===== config.mk =====
export PLATFORM = ihp-sg13g2
export DESIGN_NAME = ram_arbiter
export DESIGN_NICKNAME = d
export VERILOG_FILES = /design/src/rtl/ram_arb_pkg.sv /design/src/rtl/rr_pick2.sv /design/src/rtl/ram_arbiter.sv
export SDC_FILE = /design/constraint.sdc
export NUM_CORES = 1
export LEC_CHECK = 0
export ABC_CLOCK_PERIOD_IN_PS = 1300
export BUFFER_PORTS_ARGS = -buffer_cell sg13g2_buf_2
export CORE_MARGIN = 22
export CORE_UTILIZATION = 38
export DETAILED_ROUTE_END_ITERATION = 8
export GPL_ROUTABILITY_DRIVEN = 0
export PLACE_DENSITY_LB_ADDON = 0.3
export REMOVE_ABC_BUFFERS = 1
export SYNTH_ARGS = -nofsm -noshare
export SYNTH_HDL_FRONTEND = slang
export SYNTH_SLANG_ARGS = --single-unit

===== constraint.sdc =====
create_clock -name clk -period 1.3 [get_ports clk]
set_input_delay 0.065 -clock clk [delete_from_list [all_inputs] [get_ports clk]]
set_output_delay 0.065 -clock clk [all_outputs]
set_load 0.05 [all_outputs]

===== src/rtl/ram_arb_pkg.sv =====
// Shared encodings for the RAM arbiter: FSM states, requester indices and
// the byte-to-word address shift.
package ram_arb_pkg;

    typedef enum logic [1:0] {
        ST_IDLE = 2'd0,
        ST_OWN0 = 2'd1,
        ST_OWN1 = 2'd2
    } arb_state_t;

    localparam int REQ_IF     = 0;
    localparam int REQ_LS     = 1;
    localparam int WORD_SHIFT = 2;

endpackage


===== src/rtl/rr_pick2.sv =====
// Two-way round-robin pick: on a tie the requester that did not win last
// time is granted. The pointer register itself lives in the caller.
module rr_pick2 (
    input  logic [1:0] req,
    input  logic       lg,
    output logic [1:0] gnt
);

    always_comb begin
        gnt = 2'b00;
        if (req == 2'b11) begin
            gnt = lg ? 2'b01 : 2'b10;
        end else begin
            gnt = req;
        end
    end

endmodule


===== src/rtl/ram_arbiter.sv =====
// Shares one single-port word RAM between instruction fetch (m0) and the
// load/store unit (m1): round-robin grants, locked bursts, 1-cycle response.
module ram_arbiter
    import ram_arb_pkg::*;
#(
    parameter int AW       = 32,
    parameter int DW       = 32,
    parameter int MW       = 4,
    parameter int MAXBURST = 8
) (
    input  logic          clk,
    input  logic          rst,
    input  logic          m0_req,
    input  logic          m0_lock,
    input  logic [AW-1:0] m0_addr,
    input  logic [DW-1:0] m0_wdata,
    input  logic [MW-1:0] m0_sel,
    input  logic          m0_we,
    output logic          m0_gnt,
    output logic          m0_rvalid,
    output logic [DW-1:0] m0_rdata,
    input  logic          m1_req,
    input  logic          m1_lock,
    input  logic [AW-1:0] m1_addr,
    input  logic [DW-1:0] m1_wdata,
    input  logic [MW-1:0] m1_sel,
    input  logic          m1_we,
    output logic          m1_gnt,
    output logic          m1_rvalid,
    output logic [DW-1:0] m1_rdata,
    output logic [AW-1:0] ram_addr,
    output logic [DW-1:0] ram_wdata,
    output logic [MW-1:0] ram_sel,
    output logic          ram_we,
    input  logic [DW-1:0] ram_rdata
);

    localparam int            BW   = $clog2(MAXBURST + 1);
    localparam logic [BW-1:0] BMAX = BW'(MAXBURST);

    arb_state_t    state, state_nx;
    logic [BW-1:0] bcnt, bcnt_nx;
    logic          lg;
    logic [1:0]    req, pick, gnt;
    logic          own_hold, gnt_any, gnt_idx, gnt_lock;
    logic          rpend, rsel;
    logic [DW-1:0] rdata_q;

    // Nothing is granted while reset is held.
    assign req[REQ_IF] = m0_req & ~rst;
    assign req[REQ_LS] = m1_req & ~rst;

    rr_pick2 u_pick (
        .req (req),
        .lg  (lg),
        .gnt (pick)
    );

    always_comb begin
        own_hold = 1'b0;
        gnt      = pick;
        state_nx = ST_IDLE;
        bcnt_nx  = '0;
        if (state == ST_OWN0) begin
            own_hold = req[REQ_IF] && m0_lock && (bcnt < BMAX);
        end else if (state == ST_OWN1) begin
            own_hold = req[REQ_LS] && m1_lock && (bcnt < BMAX);
        end
        // A released or exhausted owner falls straight through to round-robin.
        if (own_hold) begin
            gnt = (state == ST_OWN1) ? 2'b10 : 2'b01;
        end
        gnt_any  = |gnt;
        gnt_idx  = gnt[REQ_LS];
        gnt_lock = gnt_idx ? m1_lock : m0_lock;
        if (gnt_any && gnt_lock) begin
            state_nx = gnt_idx ? ST_OWN1 : ST_OWN0;
            bcnt_nx  = own_hold ? bcnt + BW'(1) : BW'(1);
        end
    end

    assign m0_gnt = gnt[REQ_IF];
    assign m1_gnt = gnt[REQ_LS];

    always_comb begin
        ram_addr  = '0;
        ram_wdata = '0;
        ram_sel   = '0;
        ram_we    = 1'b0;
        if (gnt[REQ_IF]) begin
            ram_addr  = m0_addr >> WORD_SHIFT;
            ram_wdata = m0_wdata;
            ram_sel   = m0_sel;
            ram_we    = m0_we;
        end else if (gnt[REQ_LS]) begin
            ram_addr  = m1_addr >> WORD_SHIFT;
            ram_wdata = m1_wdata;
            ram_sel   = m1_sel;
            ram_we    = m1_we;
        end
    end

    // lg starts at 1 so fetch wins the first tie after reset.
    always_ff @(posedge clk) begin
        if (rst) begin
            state   <= ST_IDLE;
            bcnt    <= '0;
            lg      <= 1'b1;
            rpend   <= 1'b0;
            rsel    <= 1'b0;
            rdata_q <= '0;
        end else begin
            state   <= state_nx;
            bcnt    <= bcnt_nx;
            rpend   <= gnt_any;
            rdata_q <= (gnt_any && !ram_we) ? ram_rdata : '0;
            if (gnt_any) begin
                lg   <= gnt_idx;
                rsel <= gnt_idx;
            end
        end
    end

    assign m0_rvalid = rpend && (rsel == 1'(REQ_IF)) && !rst;
    assign m1_rvalid = rpend && (rsel == 1'(REQ_LS)) && !rst;
    assign m0_rdata  = m0_rvalid ? rdata_q : '0;
    assign m1_rdata  = m1_rvalid ? rdata_q : '0;

endmodule


# [Word-level counts from Yosys, hierarchy flattened]
# Index checks and enable logic that the tools add are counted.
[classes] addsub=1 order_cmp=1 eq_ne=3 mux=19 n_bitwise=7 n_reduce_logical=16
[ops] operator="$mux 32" count=4
[ops] operator="$mux 30" count=2
[ops] operator="$logic_and 1x1->1" count=10
[ops] operator="$mux 2" count=5
[ops] operator="$mux 4" count=2
[ops] operator="$mux 1" count=6
[ops] operator="$reduce_or 2->1" count=3
[ops] operator="$not 1->1" count=5
[ops] operator="$add 4x1->4 const B" count=1
[ops] operator="$eq 2x2->1 const B" count=2
[ops] operator="$lt 4x4->1 const B" count=1
[ops] operator="$reduce_or 3->1" count=1
[ops] operator="$and 1x1->1" count=2
[ops] operator="$eq 2x1->1 const B" count=1
[ops] operator="$logic_not 1->1" count=2
[word_totals] reg_bits=41 inputBits=176 output_inout_bits=137 wordCells=54

# [Depth between registers and ports, before layout]
# Gate-level depths: netlist of the first run.
[logic_depth] word_depth=13 depth_mapped=8 mapped_depth_nobuf=5

# [Modules after synthesis]
# From an unflattened synthesis of the first run, not the netlist that was laid out.
[unflattened] hier_cells=349 area_unflattened_um2=4689.5
[by_module_without_submodules] mod="ram_arbiter" n_inst=1 cells_each=345 area_per_inst_um2=4656.8 seq_area_each_um2=2008.5
[by_module_without_submodules] mod="rr_pick2" n_inst=1 cells_each=4 area_per_inst_um2=32.7 seq_area_each_um2=0.0

# [Worst setup path after synthesis of the first run]
# OpenSTA, ideal clock, no wires.
[synth_path] kind="register -> output" start="register bcnt[3]" end="output port ram_addr[22]" arrival_ps=1178 required_time_ps=1235 slack_ps=57 path_stages_with_launch=8 path_buffers=2 cell_sequence="dfrbpq_1 nor2_2 and4_1 a21o_1 buf_4 buf_1 a22oi_1 inv_1"
[synth_via] word_cells_on_any_way=8 classes_between="order compare (1); mux (5); reduce/logical (2)"
[synth_rtl] element="from (decl)" line_no="ram_arbiter.sv:42" rtl="logic [BW-1:0] bcnt, bcnt_nx;"
[synth_rtl] element="from (signal assigned)" line_no="ram_arbiter.sv:114" rtl="bcnt <= bcnt_nx;"
[synth_rtl] element="$lt 4x4->1 *" line_no="ram_arbiter.sv:65, ram_arbiter.sv:67"
[synth_rtl] element="$logic_and 1x1->1" line_no="ram_arbiter.sv:67" rtl="own_hold = req[REQ_LS] && m1_lock && (bcnt < BMAX);"
[synth_rtl] element="$mux 1" line_no="ram_arbiter.sv:66" rtl="end else if (state == ST_OWN1) begin"
[synth_rtl] element="$mux 1 *" line_no="ram_arbiter.sv:64" rtl="if (state == ST_OWN0) begin"
[synth_rtl] element="$mux 2 *" line_no="ram_arbiter.sv:70" rtl="if (own_hold) begin"
[synth_rtl] element="named net m0_gnt" line_no="ram_arbiter.sv:19" rtl="output logic m0_gnt,"
[synth_rtl] element="$mux 30 *" line_no="ram_arbiter.sv:90" rtl="if (gnt[REQ_IF]) begin"
[synth_rtl] element="to (decl)" line_no="ram_arbiter.sv:31" rtl="output logic [AW-1:0] ram_addr,"
# Mark *: on every way through the listed nets, which the timed path passes. The rest lies on a longest branch.

# [Final worst setup path of the first run]
[layout_path] start="register lg" end="output port ram_wdata[4]"
[layout_via] elab_chain_cells=5
[layout_rtl] element="from (decl)" line_no="ram_arbiter.sv:43" rtl="logic lg;"
[layout_rtl] element="from (signal assigned)" line_no="ram_arbiter.sv:118" rtl="lg <= gnt_idx;"
[layout_rtl] element="$mux 2 *" line_no="rr_pick2.sv:12" rtl="gnt = lg ? 2'b01 : 2'b10;"
[layout_rtl] element="$mux 2 *" line_no="rr_pick2.sv:11" rtl="if (req == 2'b11) begin"
[layout_rtl] element="$mux 2 *" line_no="ram_arbiter.sv:70"
[layout_rtl] element="$mux 32" line_no="ram_arbiter.sv:95" rtl="end else if (gnt[REQ_LS]) begin"
[layout_rtl] element="$mux 32 *" line_no="ram_arbiter.sv:90"
[layout_rtl] element="to (decl)" line_no="ram_arbiter.sv:32" rtl="output logic [DW-1:0] ram_wdata,"
# Mark *: on every way between the ends. The rest lies on a longest branch, timed or not.

==> results.md, run 1 <==
| Metric | Value |
| --- | --- |
| Total die area | 23,920 sq um |
| Number of ports placed on the die boundary | 313 |
| Worst slew margin relative to its limit | 92.24% |
| Number of optimization iterations in the first detailed-route pass | 4 |
| Slack of the worst reg-to-reg path | -0.04 ns |
| Max-slew violations | 0 |
| Total wire length | 29.54 mm |
| Number of H-tree branching levels | 3 |
| Static Leakage | 271.4 nW |
| Via count of the first global-routing pass | 4,063 |
| Pin count of the biggest net entering global routing | 9 |
| Reg2Reg Capture Point | rdata_q[26] |
| Unique cell type count in the Yosys netlist | 28 |
| Data required, critical path | 1.24 ns |
| Number of filler cells placed in the layout | 333 |
| Hold Vio Cnt, Final | 0 |
| Die width | 154.7 microns |
| Setup repair after global routing missed its margin | true |
| Routing layer with the top usage in global route | Metal2 |
| Number of antenna cells inserted | 0 |
| Post-detailed-placement half-perimeter wirelength | 18.73 mm |
| Number of nets in the layout | 943 |
| Least setup slack across all paths after layout | -0.2477 ns |
| Ratio of routed vias to standard cells | 5.854 |
| Startpoint of the lowest-slack hold path | m0_lock |
| Commonest cells after routing, fill and taps aside | sg13g2_buf_2, sg13g2_and2_1, sg13g2_buf_8 |
| Synth warnings | 1 |
| Average wire per cell in the routed design | 38.26 microns |
| Flip-flop and latch count after synthesis | 41 |
| Sequential area share after synthesis | 43.18% |
| Worst setup EP type | output port |
| Final-layout worst hold slack | 0.04405 ns |
| Clock latency reported for the late side of the worst-skew pair | 0.22 ns |
| Status | complete, but fails checks |
| HP Class | in -> reg |
| Share of the core filled with cells | 85.61% |
| VDD IR-drop max | 5.218 mV |
| Sinks on the clock net | 41 |
| Number of CTS-inserted buffers | 9 |
| Fraction of final layout cells with drive strength greater than 1 | 49.87% |
| Area growth from synthesis to layout | 122.6% |
| Initial antenna violation count | 0 |
| Input/output buffers | 306 |
| Number of design rule violations left after detail routing | 0 |
| Routing usage on Metal2 | 34.53% |
| Type of the worst setup path | reg -> out |
| Max-fanout violation count | 0 |
| Crit path launch | lg |
| Effective utilization at floorplan | 38.46% |
| Syn Std Cell Area | 4654 sq um |
| Highest fanout seen on the critical path | 8 |
| Placement Rows | 29 |
| Cell depth of the worst min-delay path | 3 |
| Global-route wire length before repair | 36.01 mm |
| CTS tree | built |
| Sum of internal, switching and leakage power | 3.822 mW |
| Via Count | 4,519 |
| Total number of tap cells | 0 |
| CTS Root Cell | sg13g2_buf_4 |
| Standard cell area after detailed placement | 7880 sq um |
| Post-DRT Antenna Nets | 0 |
| FMAX | 646.1 MHz |
| FF-to-FF path depth | 9 |
| Overflow left after global routing | 0 |
| Max-cap viol count | 0 |
| Power density of the placed cells | 368.9 nW/um^2 |
| Initial drt markers | 487 |
| Kind of launch point of the worst setup path | register |
| Metal4 GRT Util | 1.349% |
| Most common cell after layout, fill and taps aside | sg13g2_buf_2 |
| Post-synthesis instance total | 343 |
| Final instance area | 10,360 sq um |
| Transition at the pin with the smallest max-transition slack | 0.1945 ns |
| Core footprint | 12,100 sq um |
| Clock-pin slew reported for the worst setup and hold paths after clock tree synthesis | 0.04 ns |
| GR Util All Layers | 14.42% |
| Terminating pin of the worst hold path | bcnt[0] |
| Period utilisation layout | 119.1% |
| Final setup skew | 0.006004 ns |
| Failing checks | setup timing |
| Syn_area_per_cell | 13.57 sq um |
| Metal3 track utilization from global routing | 23.31% |
| Max Root-Sink Buffers | 2 |
| Launching point of the worst reg2reg path | state[0] |
| Most used DFF post-synth | sg13g2_dfrbpq_1 |
| Post-route minimum period | 1.548 ns |
| Die H | 154.7 microns |
| Data arrival, critical path | 1.48 ns |
| Final setup violation count | 95 |
[per-stage QoR]
stage | TNS, ns | setup slack (ns) | cells
finish | -12.61 | -0.2477 | 772
global route | -18.98 | -0.3222 | 772
global placement | 0 | 0.002249 | 708
CTS | -6.204 | -0.1056 | 764
floorplan | -199.71 | -2.524 | 354
detailed placement | -1.320 | -0.06722 | 709
[routing by layer]
layer | wire, microns | vias up
Metal1 | - | 1935
Metal4 | 2876 | 18
Metal2 | 12920 | 2154
Metal3 | 13550 | 412
Metal5 | 189 | -
[area by class of cell]
cell class	count	area, sq um	area share, %
tie cells	43	312.1	3.012
inverters	71	420.9	4.063
flip-flops and latches	41	2014	19.44
multi-input cells	199	1969	19.00
clock inverters	7	38.10	0.3678
clock buffers	9	130.6	1.261
repair buffers	402	5476	52.85
[worst max-delay path by stage]
stage                         to  slack [ns]
finish              ram_wdata[4]       -0.25
global route        ram_wdata[4]       -0.32
detailed placement  ram_wdata[4]       -0.07
floorplan             rdata_q[0]       -2.52
global placement      rdata_q[6]       0.002
CTS                 ram_addr[23]       -0.11
[report_power, final]
part           internal, mW  switching (mW)  total [mW]
clock network         0.270           0.286       0.557
logic                 0.726           0.726        1.45
registers              1.79          0.0244        1.81
[critical path, stage by stage (launching register included)]
cell and delay, ns:
sg13g2_dfrbpq_2 0.20, sg13g2_nand2_1 0.05, sg13g2_nand3b_1 0.15, sg13g2_o21ai_1 0.20
sg13g2_buf_2 0.19, sg13g2_buf_2 0.14, sg13g2_a22oi_1 0.11, sg13g2_inv_1 0.07
sg13g2_buf_4 0.14
[flip-flops by register name, summed over array words and instances (netlist names)]
register and count:
rpend 1, bcnt 4, rsel 1, rdata_q 32, lg 1, state 2
[logic make-up after synthesis]
| logic type | Yosys count | share of synthesized area, % |
|---|---|---|
| flops | 41 | 43.18 |
| xor+xnor | 3 | 0.9362 |
| other cells | 2 | 0.3121 |
| buf+inv | 101 | 14.39 |
| simple gates | 123 | 24.15 |
| compound gates | 73 | 17.03 |
[synthesized netlist by cell type (2+ instances only)]
master | instances | area share, %
sg13g2_nand2_1 | 3 | 0.47
sg13g2_buf_1 | 24 | 3.7
sg13g2_nor2_1 | 5 | 0.78
sg13g2_and2_1 | 102 | 20
sg13g2_o21ai_1 | 2 | 0.39
sg13g2_nor2b_1 | 3 | 0.59
sg13g2_dfrbpq_1 | 41 | 43
sg13g2_inv_1 | 71 | 8.3
sg13g2_a22oi_1 | 68 | 16
sg13g2_and4_1 | 2 | 0.62
sg13g2_xor2_1 | 2 | 0.62
sg13g2_buf_4 | 2 | 0.62
sg13g2_buf_8 | 3 | 1.5
[timing repair]
item	in CTS	in global routing
setup endpoints to repair	94	149
pin swaps	80	27
endpoints found under the hold margin	32	2
setup buffers	7	6
hold buffers	32	2
resized for setup	165	71
Power figures use the tool's default switching activity.
==> run 2: changes to the inputs <==
- PLACE_DENSITY: unset -> 0.92
- PLACE_DENSITY_LB_ADDON: 0.3 -> unset
==> results.md, run 2 (synthesized netlist as in run 1, its figures left out) <==
| Metric | Value | vs previous |
| --- | --- | --- |
| Area occupied by multi-input gates | 1980 sq um | +0.55% |
| Power density of the placed cells | 369.0 nW/um^2 | about the same |
| Max-fanout violation count | 0 | unchanged |
| Core footprint | 12,100 sq um | unchanged |
| Final instance area | 10,370 sq um | +0.11% |
| Biggest registers after layout | rdata_q x32, bcnt x4, state x2 |  |
| Register with the highest flop count | rdata_q |  |
| Routing layer with the top usage in global route | Metal2 |  |
| Max-cap viol count | 0 | unchanged |
| Die H | 154.7 microns | unchanged |
| Internal power consumption | 2.764 mW | -0.75% |
| Data arrival, critical path | 1.58 ns | +0.10 ns |
| Number of design rule violations left after detail routing | 0 | unchanged |
| Via Count | 4,639 | +2.7% |
| Effective utilization at floorplan | 38.46% | unchanged |
| GR Util All Layers | 15.40% | +0.98 points |
| Number of ports placed on the die boundary | 313 | unchanged |
| Metal3 track utilization from global routing | 25.36% | +2.0 points |
| Final setup skew | 0.004635 ns | -0.001369 ns |
| Average wire per cell in the routed design | 39.55 microns | +3.4% |
| Share of the core filled with cells | 85.70% | +0.090 points |
| Highest fanout seen on the critical path | 8 | unchanged |
| Overflow left after global routing | 0 | unchanged |
| Number of H-tree branching levels | 3 | unchanged |
| CTS Root Cell | sg13g2_buf_4 |  |
| Static Leakage | 265.4 nW | -2.2% |
| Slack of the worst reg-to-reg path | -0.21 ns | -0.17 ns |
| Post-detailed-placement half-perimeter wirelength | 19.32 mm | +3.1% |
| Worst slew margin relative to its limit | 91.19% | -1.1 points |
| Total number of tap cells | 0 | unchanged |
| Clock-pin slew reported for the worst setup and hold paths after clock tree synthesis | 0.05 ns | about the same |
| Clock network power share | 14.8% | +0.2 points |
| Number of optimization iterations in the first detailed-route pass | 5 | +1 |
| Fraction of final layout cells with drive strength greater than 1 | 50.13% | +0.26 points |
| Number of nets in the layout | 959 | +1.7% |
| Ratio of routed vias to standard cells | 5.887 | +0.57% |
| Transition at the pin with the smallest max-transition slack | 0.2210 ns | +0.02644 ns |
| Placement Rows | 29 | unchanged |
| Total die area | 23,920 sq um | unchanged |
| Logic pwr share | 37.8% | -0.2 points |
| Slowest-stage cell, CP | sg13g2_nand4_1 |  |
| Standard cell area after detailed placement | 7920 sq um | +0.51% |
| FMAX | 609.6 MHz | -5.7% |
| Final setup violation count | 102 | +7.4% |
| Kind of launch point of the worst setup path | register |  |
| Cells traversed along the worst timing path | nor2_2 > nand4_1 > a21o_1 > buf_8 > buf_16 > buf_16 > a22oi_1 > inv_2 > buf_8 |  |
| Final-layout worst hold slack | 0.07004 ns | +0.02600 ns |
| Switching fraction of total power | 27.77% | +0.64 points |
| Least setup slack across all paths after layout | -0.3405 ns | -0.09281 ns |
| Number of filler cells placed in the layout | 336 | +0.90% |
| Post-DRT Antenna Nets | 0 | unchanged |
| Status | complete, but fails checks |  |
| Most common cell after layout, fill and taps aside | sg13g2_buf_2 |  |
| Post-route minimum period | 1.640 ns | +0.09281 ns |
| Input/output buffers | 306 | unchanged |
| Number of buffers and inverters on the critical path | 5 | +1 |
| Die width | 154.7 microns | unchanged |
| Metal4 GRT Util | 1.985% | +0.64 points |
| Worst setup EP type | output port |  |
| Data required, critical path | 1.24 ns | about the same |
| Initial drt markers | 600 | +23% |
| Number of CTS-inserted buffers | 9 | unchanged |
| Commonest cells after routing, fill and taps aside | sg13g2_buf_2, sg13g2_and2_1, sg13g2_buf_8 |  |
| Sinks on the clock net | 41 | unchanged |
| Via count of the first global-routing pass | 4,307 | +6.0% |
| Period utilisation layout | 126.2% | +7.1 points |
| Area growth from synthesis to layout | 122.8% |  |
| Kind of cell adding the most delay to the critical path | buffers and inverters |  |
| Net Switching | 1.063 mW | +2.5% |
| CTS tree | built |  |
| Clock latency reported for the late side of the worst-skew pair | 0.23 ns | about the same |
| Max Root-Sink Buffers | 2 | unchanged |
| Sequential Power Share | 47.4% | about the same |
| Maximum cell stage delay along the critical path | 0.21 ns | about the same |
| Pin count of the biggest net entering global routing | 9 | unchanged |
| HP Class | in -> reg |  |
| FF-to-FF path depth | 8 | -1 |
| Final-layout setup total negative slack | -23.26 ns | -10.65 ns |
| Number of cells on the critical path | 9 | +1 |
| Number of antenna cells inserted | 0 | unchanged |
| Max-slew violations | 0 | unchanged |
| Failing checks | setup timing |  |
| Largest register FFs | 32 | unchanged |
| Global-route wire length before repair | 38.45 mm | +6.8% |
| Setup repair after global routing missed its margin | true |  |
| VDD IR-drop max | 5.900 mV | +13% |
| Routing usage on Metal2 | 35.72% | +1.2 points |
| Type of the worst setup path | reg -> out |  |
| Hold Vio Cnt, Final | 0 | unchanged |
| Total wire length | 31.16 mm | +5.5% |
| Area used by sequential logic in the layout | 2014 sq um | unchanged |
| Initial antenna violation count | 0 | unchanged |
| Cell depth of the worst min-delay path | 3 | unchanged |
run 2: final timing paths:
check                                    end  startpoint
worst max-delay path            ram_addr[11]     bcnt[3]
worst min-delay path                 bcnt[0]     m0_lock
worst max register to register   rdata_q[18]     bcnt[3]
worst min register to register            lg          lg
run 2: repair_timing:
item,in CTS,in global routing
resized for setup,154,80
hold endpoints to repair,33,1
setup buffers,27,12
endpoints found under the setup margin,73,162
hold buffers,33,1
pin swaps,35,64
run 2: final cells by class:
type                    instances  area share, %
clock buffers                   9          1.260
clock inverters                 7         0.3674
inverters                      71          4.094
multi-input cells             199          19.09
flip-flops and latches         41          19.42
tie cells                      43          3.009
repair buffers                418          52.76
run 2: worst reg2reg max path, stage by stage (launching register included):
cell             delay [ns]
sg13g2_dfrbpq_2        0.20
sg13g2_nor2_2          0.09
sg13g2_nand4_1         0.21
sg13g2_a21o_1          0.20
sg13g2_buf_1           0.10
sg13g2_a221oi_1        0.21
sg13g2_buf_4           0.20
sg13g2_buf_8           0.10
sg13g2_and2_1          0.10
run 2: through the flow:
stage | std cells | setup slack, ns | power [mW]
CTS | 783 | -0.1464 | 3.626
global placement | 706 | 0.04052 | 2.724
detailed placement | 708 | -0.2837 | 2.756
finish | 788 | -0.3405 | 3.827
floorplan | 354 | -2.524 | 2.327
global route | 788 | -0.4453 | 3.936
run 2: layer usage:
layer   share of wire, %  vias up  routed length, microns
Metal1                 -     1970                       -
Metal2                42     2164                   12960
Metal3                46      460                   14240
Metal4                11       45                    3536
Metal5               1.4        -                     430
run 2: power by group through the flow:
stage	logic (mW)	registers, mW	clock network (mW)
final	1.45	1.81	0.567
after global routing	1.48	1.82	0.636
after CTS	1.24	1.81	0.576
after detailed placement	0.925	1.83	0
after global placement	0.897	1.83	0
after floorplan	0.506	1.82	0
==> run 3: changes to the inputs <==
- SYNTH_HIERARCHICAL: unset -> 1
==> results.md, run 3 <==
| Metric | Value | vs previous |
| --- | --- | --- |
| Initial antenna violation count | 0 | unchanged |
| Data required, critical path | 1.24 ns | about the same |
| Largest register FFs | 32 | unchanged |
| Post-DRT Antenna Nets | 0 | unchanged |
| Biggest registers after layout | rdata_q x32, bcnt x4, state x2 |  |
| Number of design rule violations left after detail routing | 0 | unchanged |
| Core footprint | 12,150 sq um | +0.44% |
| Number of antenna cells inserted | 0 | unchanged |
| Slowest-stage cell, CP | sg13g2_or4_1 |  |
| Number of H-tree branching levels | 3 | unchanged |
| Hold Vio Cnt, Final | 0 | unchanged |
| Effective utilization at floorplan | 38.60% | +0.15 points |
| Pin count of the biggest net entering global routing | 9 | unchanged |
| Number of buffers and inverters on the critical path | 6 | +1 |
| Placed Cells incl. Taps | 726 | +2.5% |
| Kind of launch point of the worst setup path | register |  |
| Static Leakage | 269.0 nW | +1.3% |
| Fraction of final layout cells with drive strength greater than 1 | 49.87% | -0.25 points |
| Placement Rows | 29 | unchanged |
| Via count of the first global-routing pass | 4,330 | +0.53% |
| Total number of tap cells | 0 | unchanged |
| Kind of cell adding the most delay to the critical path | buffers and inverters |  |
| Final setup violation count | 100 | -2.0% |
| Clock-pin slew reported for the worst setup and hold paths after clock tree synthesis | 0.04 ns | about the same |
| Highest fanout seen on the critical path | 8 | unchanged |
| Type of the worst setup path | reg -> out |  |
| Die H | 155.1 microns | +0.29% |
| Syn_area_per_cell | 13.44 sq um | -0.91% |
| Final Instance Count excl. Fillers | 792 | +0.51% |
| Overflow left after global routing | 0 | unchanged |
| Commonest cells after routing, fill and taps aside | sg13g2_buf_2, sg13g2_and2_1, sg13g2_buf_8 |  |
| Initial drt markers | 658 | +9.7% |
| Period utilisation layout | 122.2% | -4.0 points |
| Unique cell type count in the Yosys netlist | 25 | -11% |
| Most common cell after layout, fill and taps aside | sg13g2_buf_2 |  |
| Power density of the placed cells | 355.9 nW/um^2 | -3.6% |
| Most frequent cell after synthesis | sg13g2_and2_1 |  |
| Worst slew margin relative to its limit | 92.45% | +1.3 points |
| Status | complete, but fails checks |  |
| Max-fanout violation count | 0 | unchanged |
| Cells traversed along the worst timing path | or4_1 > a21oi_2 > inv_2 > buf_8 > buf_8 > buf_8 > a22oi_1 > inv_1 > buf_8 |  |
| Max-cap viol count | 0 | unchanged |
| Setup repair after global routing missed its margin | true |  |
| Via Count | 4,747 | +2.3% |
| Sinks on the clock net | 41 | unchanged |
| Area growth from synthesis to layout | 120.5% |  |
| Maximum cell stage delay along the critical path | 0.29 ns | +0.08 ns |
| Synth warnings | 4 | +3 |
| Clock latency reported for the late side of the worst-skew pair | 0.23 ns | about the same |
| Most used DFF post-synth | sg13g2_dfrbpq_1 |  |
| Total wire length | 31.60 mm | +1.4% |
| Data arrival, critical path | 1.52 ns | -0.06 ns |
| Max-slew violations | 0 | unchanged |
| Largest cells by area after synthesis | sg13g2_dfrbpq_1, sg13g2_and2_1, sg13g2_a22oi_1 |  |
| Worst setup EP type | output port |  |
| Input/output buffers | 306 | unchanged |
| Syn Std Cell Area | 4692 sq um | +0.82% |
| Number of nets in the layout | 963 | +0.42% |
| Total die area | 24,060 sq um | +0.59% |
| Post-synthesis instance total | 349 | +1.7% |
| Transition at the pin with the smallest max-transition slack | 0.1894 ns | -0.03160 ns |
| Number of filler cells placed in the layout | 345 | +2.7% |
| Share of Yosys cell area claimed by the top area cell type | 42.83% | -0.35 points |
| Crit path top cell by count | sg13g2_buf_8 |  |
| Post-route minimum period | 1.589 ns | -0.05144 ns |
| Die width | 155.1 microns | +0.29% |
| Top cell type by total area after synthesis | sg13g2_dfrbpq_1 |  |
| Number of CTS-inserted buffers | 9 | unchanged |
| Ratio of routed vias to standard cells | 5.994 | +1.8% |
| VDD IR-drop max | 7.384 mV | +25% |
| CTS tree | built |  |
| Average wire per cell in the routed design | 39.90 microns | +0.90% |
| Sum of internal, switching and leakage power | 3.682 mW | -3.8% |
| Register with the highest flop count | rdata_q |  |
| Flip-flop and latch count after synthesis | 41 | unchanged |
| FMAX | 629.3 MHz | +3.2% |
| Number of ports placed on the die boundary | 313 | unchanged |
| Max Root-Sink Buffers | 2 | unchanged |
| Post-detailed-placement half-perimeter wirelength | 20.27 mm | +4.9% |
| HP Class | in -> reg |  |
| GR Util All Layers | 15.33% | -0.076 points |
| Sequential area share after synthesis | 42.83% | -0.35 points |
| Global-route wire length before repair | 38.39 mm | -0.15% |
| Number of optimization iterations in the first detailed-route pass | 4 | -1 |
| CTS Root Cell | sg13g2_buf_4 |  |
| Most used standard cells in the synthesized netlist | sg13g2_and2_1, sg13g2_inv_1, sg13g2_a22oi_1, sg13g2_dfrbpq_1, sg13g2_buf_1 |  |
| Final setup skew | 0.009172 ns | +0.004536 ns |
| Failing checks | setup timing |  |
| Least setup slack across all paths after layout | -0.2890 ns | +0.05144 ns |
run 3: changes by cell type after synthesis, sizes merged, moves of 2 or more:
cell    before  now
inv         71   73
and2       102   98
nor2         6    8
nand3        1    3
buf         30   28
a21oi        1    5
nor2b        4    6
nand2        3    5
o21ai        2    0
nand2b       1    3
run 3: layout make-up:
| type | count | area [sq um] | area share (%) |
|---|---|---|---|
| timing repair buffer | 414 | 5360 | 51.80 |
| multi-input combinational | 205 | 2052 | 19.83 |
| sequential | 41 | 2016 | 19.48 |
| inverter | 73 | 439.1 | 4.243 |
| tie | 43 | 312.1 | 3.016 |
| clock buffer | 9 | 130.6 | 1.262 |
| clock inverter | 7 | 38.10 | 0.3682 |
run 3: stage by stage:
stage	instance area [sq um]	utilization (%)	setup slack [ns]	hold slack, ns	TNS (ns)
2_1_floorplan	4727	-	-1.781	0.1209	-130.41
3_3_place_gp	7996	65.79	-0.02334	0.2161	-0.1271
3_5_place_dp	7996	65.79	-0.1176	0.2158	-2.946
4_1_cts	9749	80.21	-0.1404	0.01103	-7.971
5_1_grt	10350	85.13	-0.3587	-0.005835	-25.72
6_report	10350	85.13	-0.2890	0.006335	-19.62
run 3: per-layer routing:
metal	wire (microns)	vias up	track usage (%)
Metal2	12980	2227	35.53
Metal5	365	-	0
Metal3	14540	490	25.46
Metal1	-	1992	-
Metal4	3718	38	1.715
run 3: cell families (layout without fill, tap and decap cells):
kind of cell	count (synthesis)	in the layout	synth area share (%)
flip-flops	41	41	42.83
AO/OA/AOI/OAI	74	74	17.20
AND/OR/NAND/NOR	128	128	24.61
buffers and inverters	101	503	14.12
other	2	43	0.3095
XOR/XNOR	3	3	0.9286
run 3: path summary, 6_finish.rpt:
path | endpoint | from | slack (ns) | depth (start not counted)
worst min register to register | bcnt[0] | bcnt[0] | 0.35 | 1
worst min-delay path | rdata_q[7] | ram_rdata[7] | 0.006 | 2
worst max-delay path | ram_wdata[18] | state[0] | -0.29 | 9
worst max register to register | rdata_q[2] | state[0] | -0.20 | 8
run 3: repair_timing:
action	in CTS	in global routing
pin swaps	19	76
setup buffers	13	8
hold buffers	31	0
resized for setup	151	85
endpoints found under the setup margin	77	136
hold endpoints to repair	31	0
run 3: power by group:
group / internal (mW) / switching (mW) / total (mW)
Sequential: 1.77 / 0.0183 / 1.78
Combinational: 0.649 / 0.686 / 1.34
Clock: 0.270 / 0.293 / 0.564
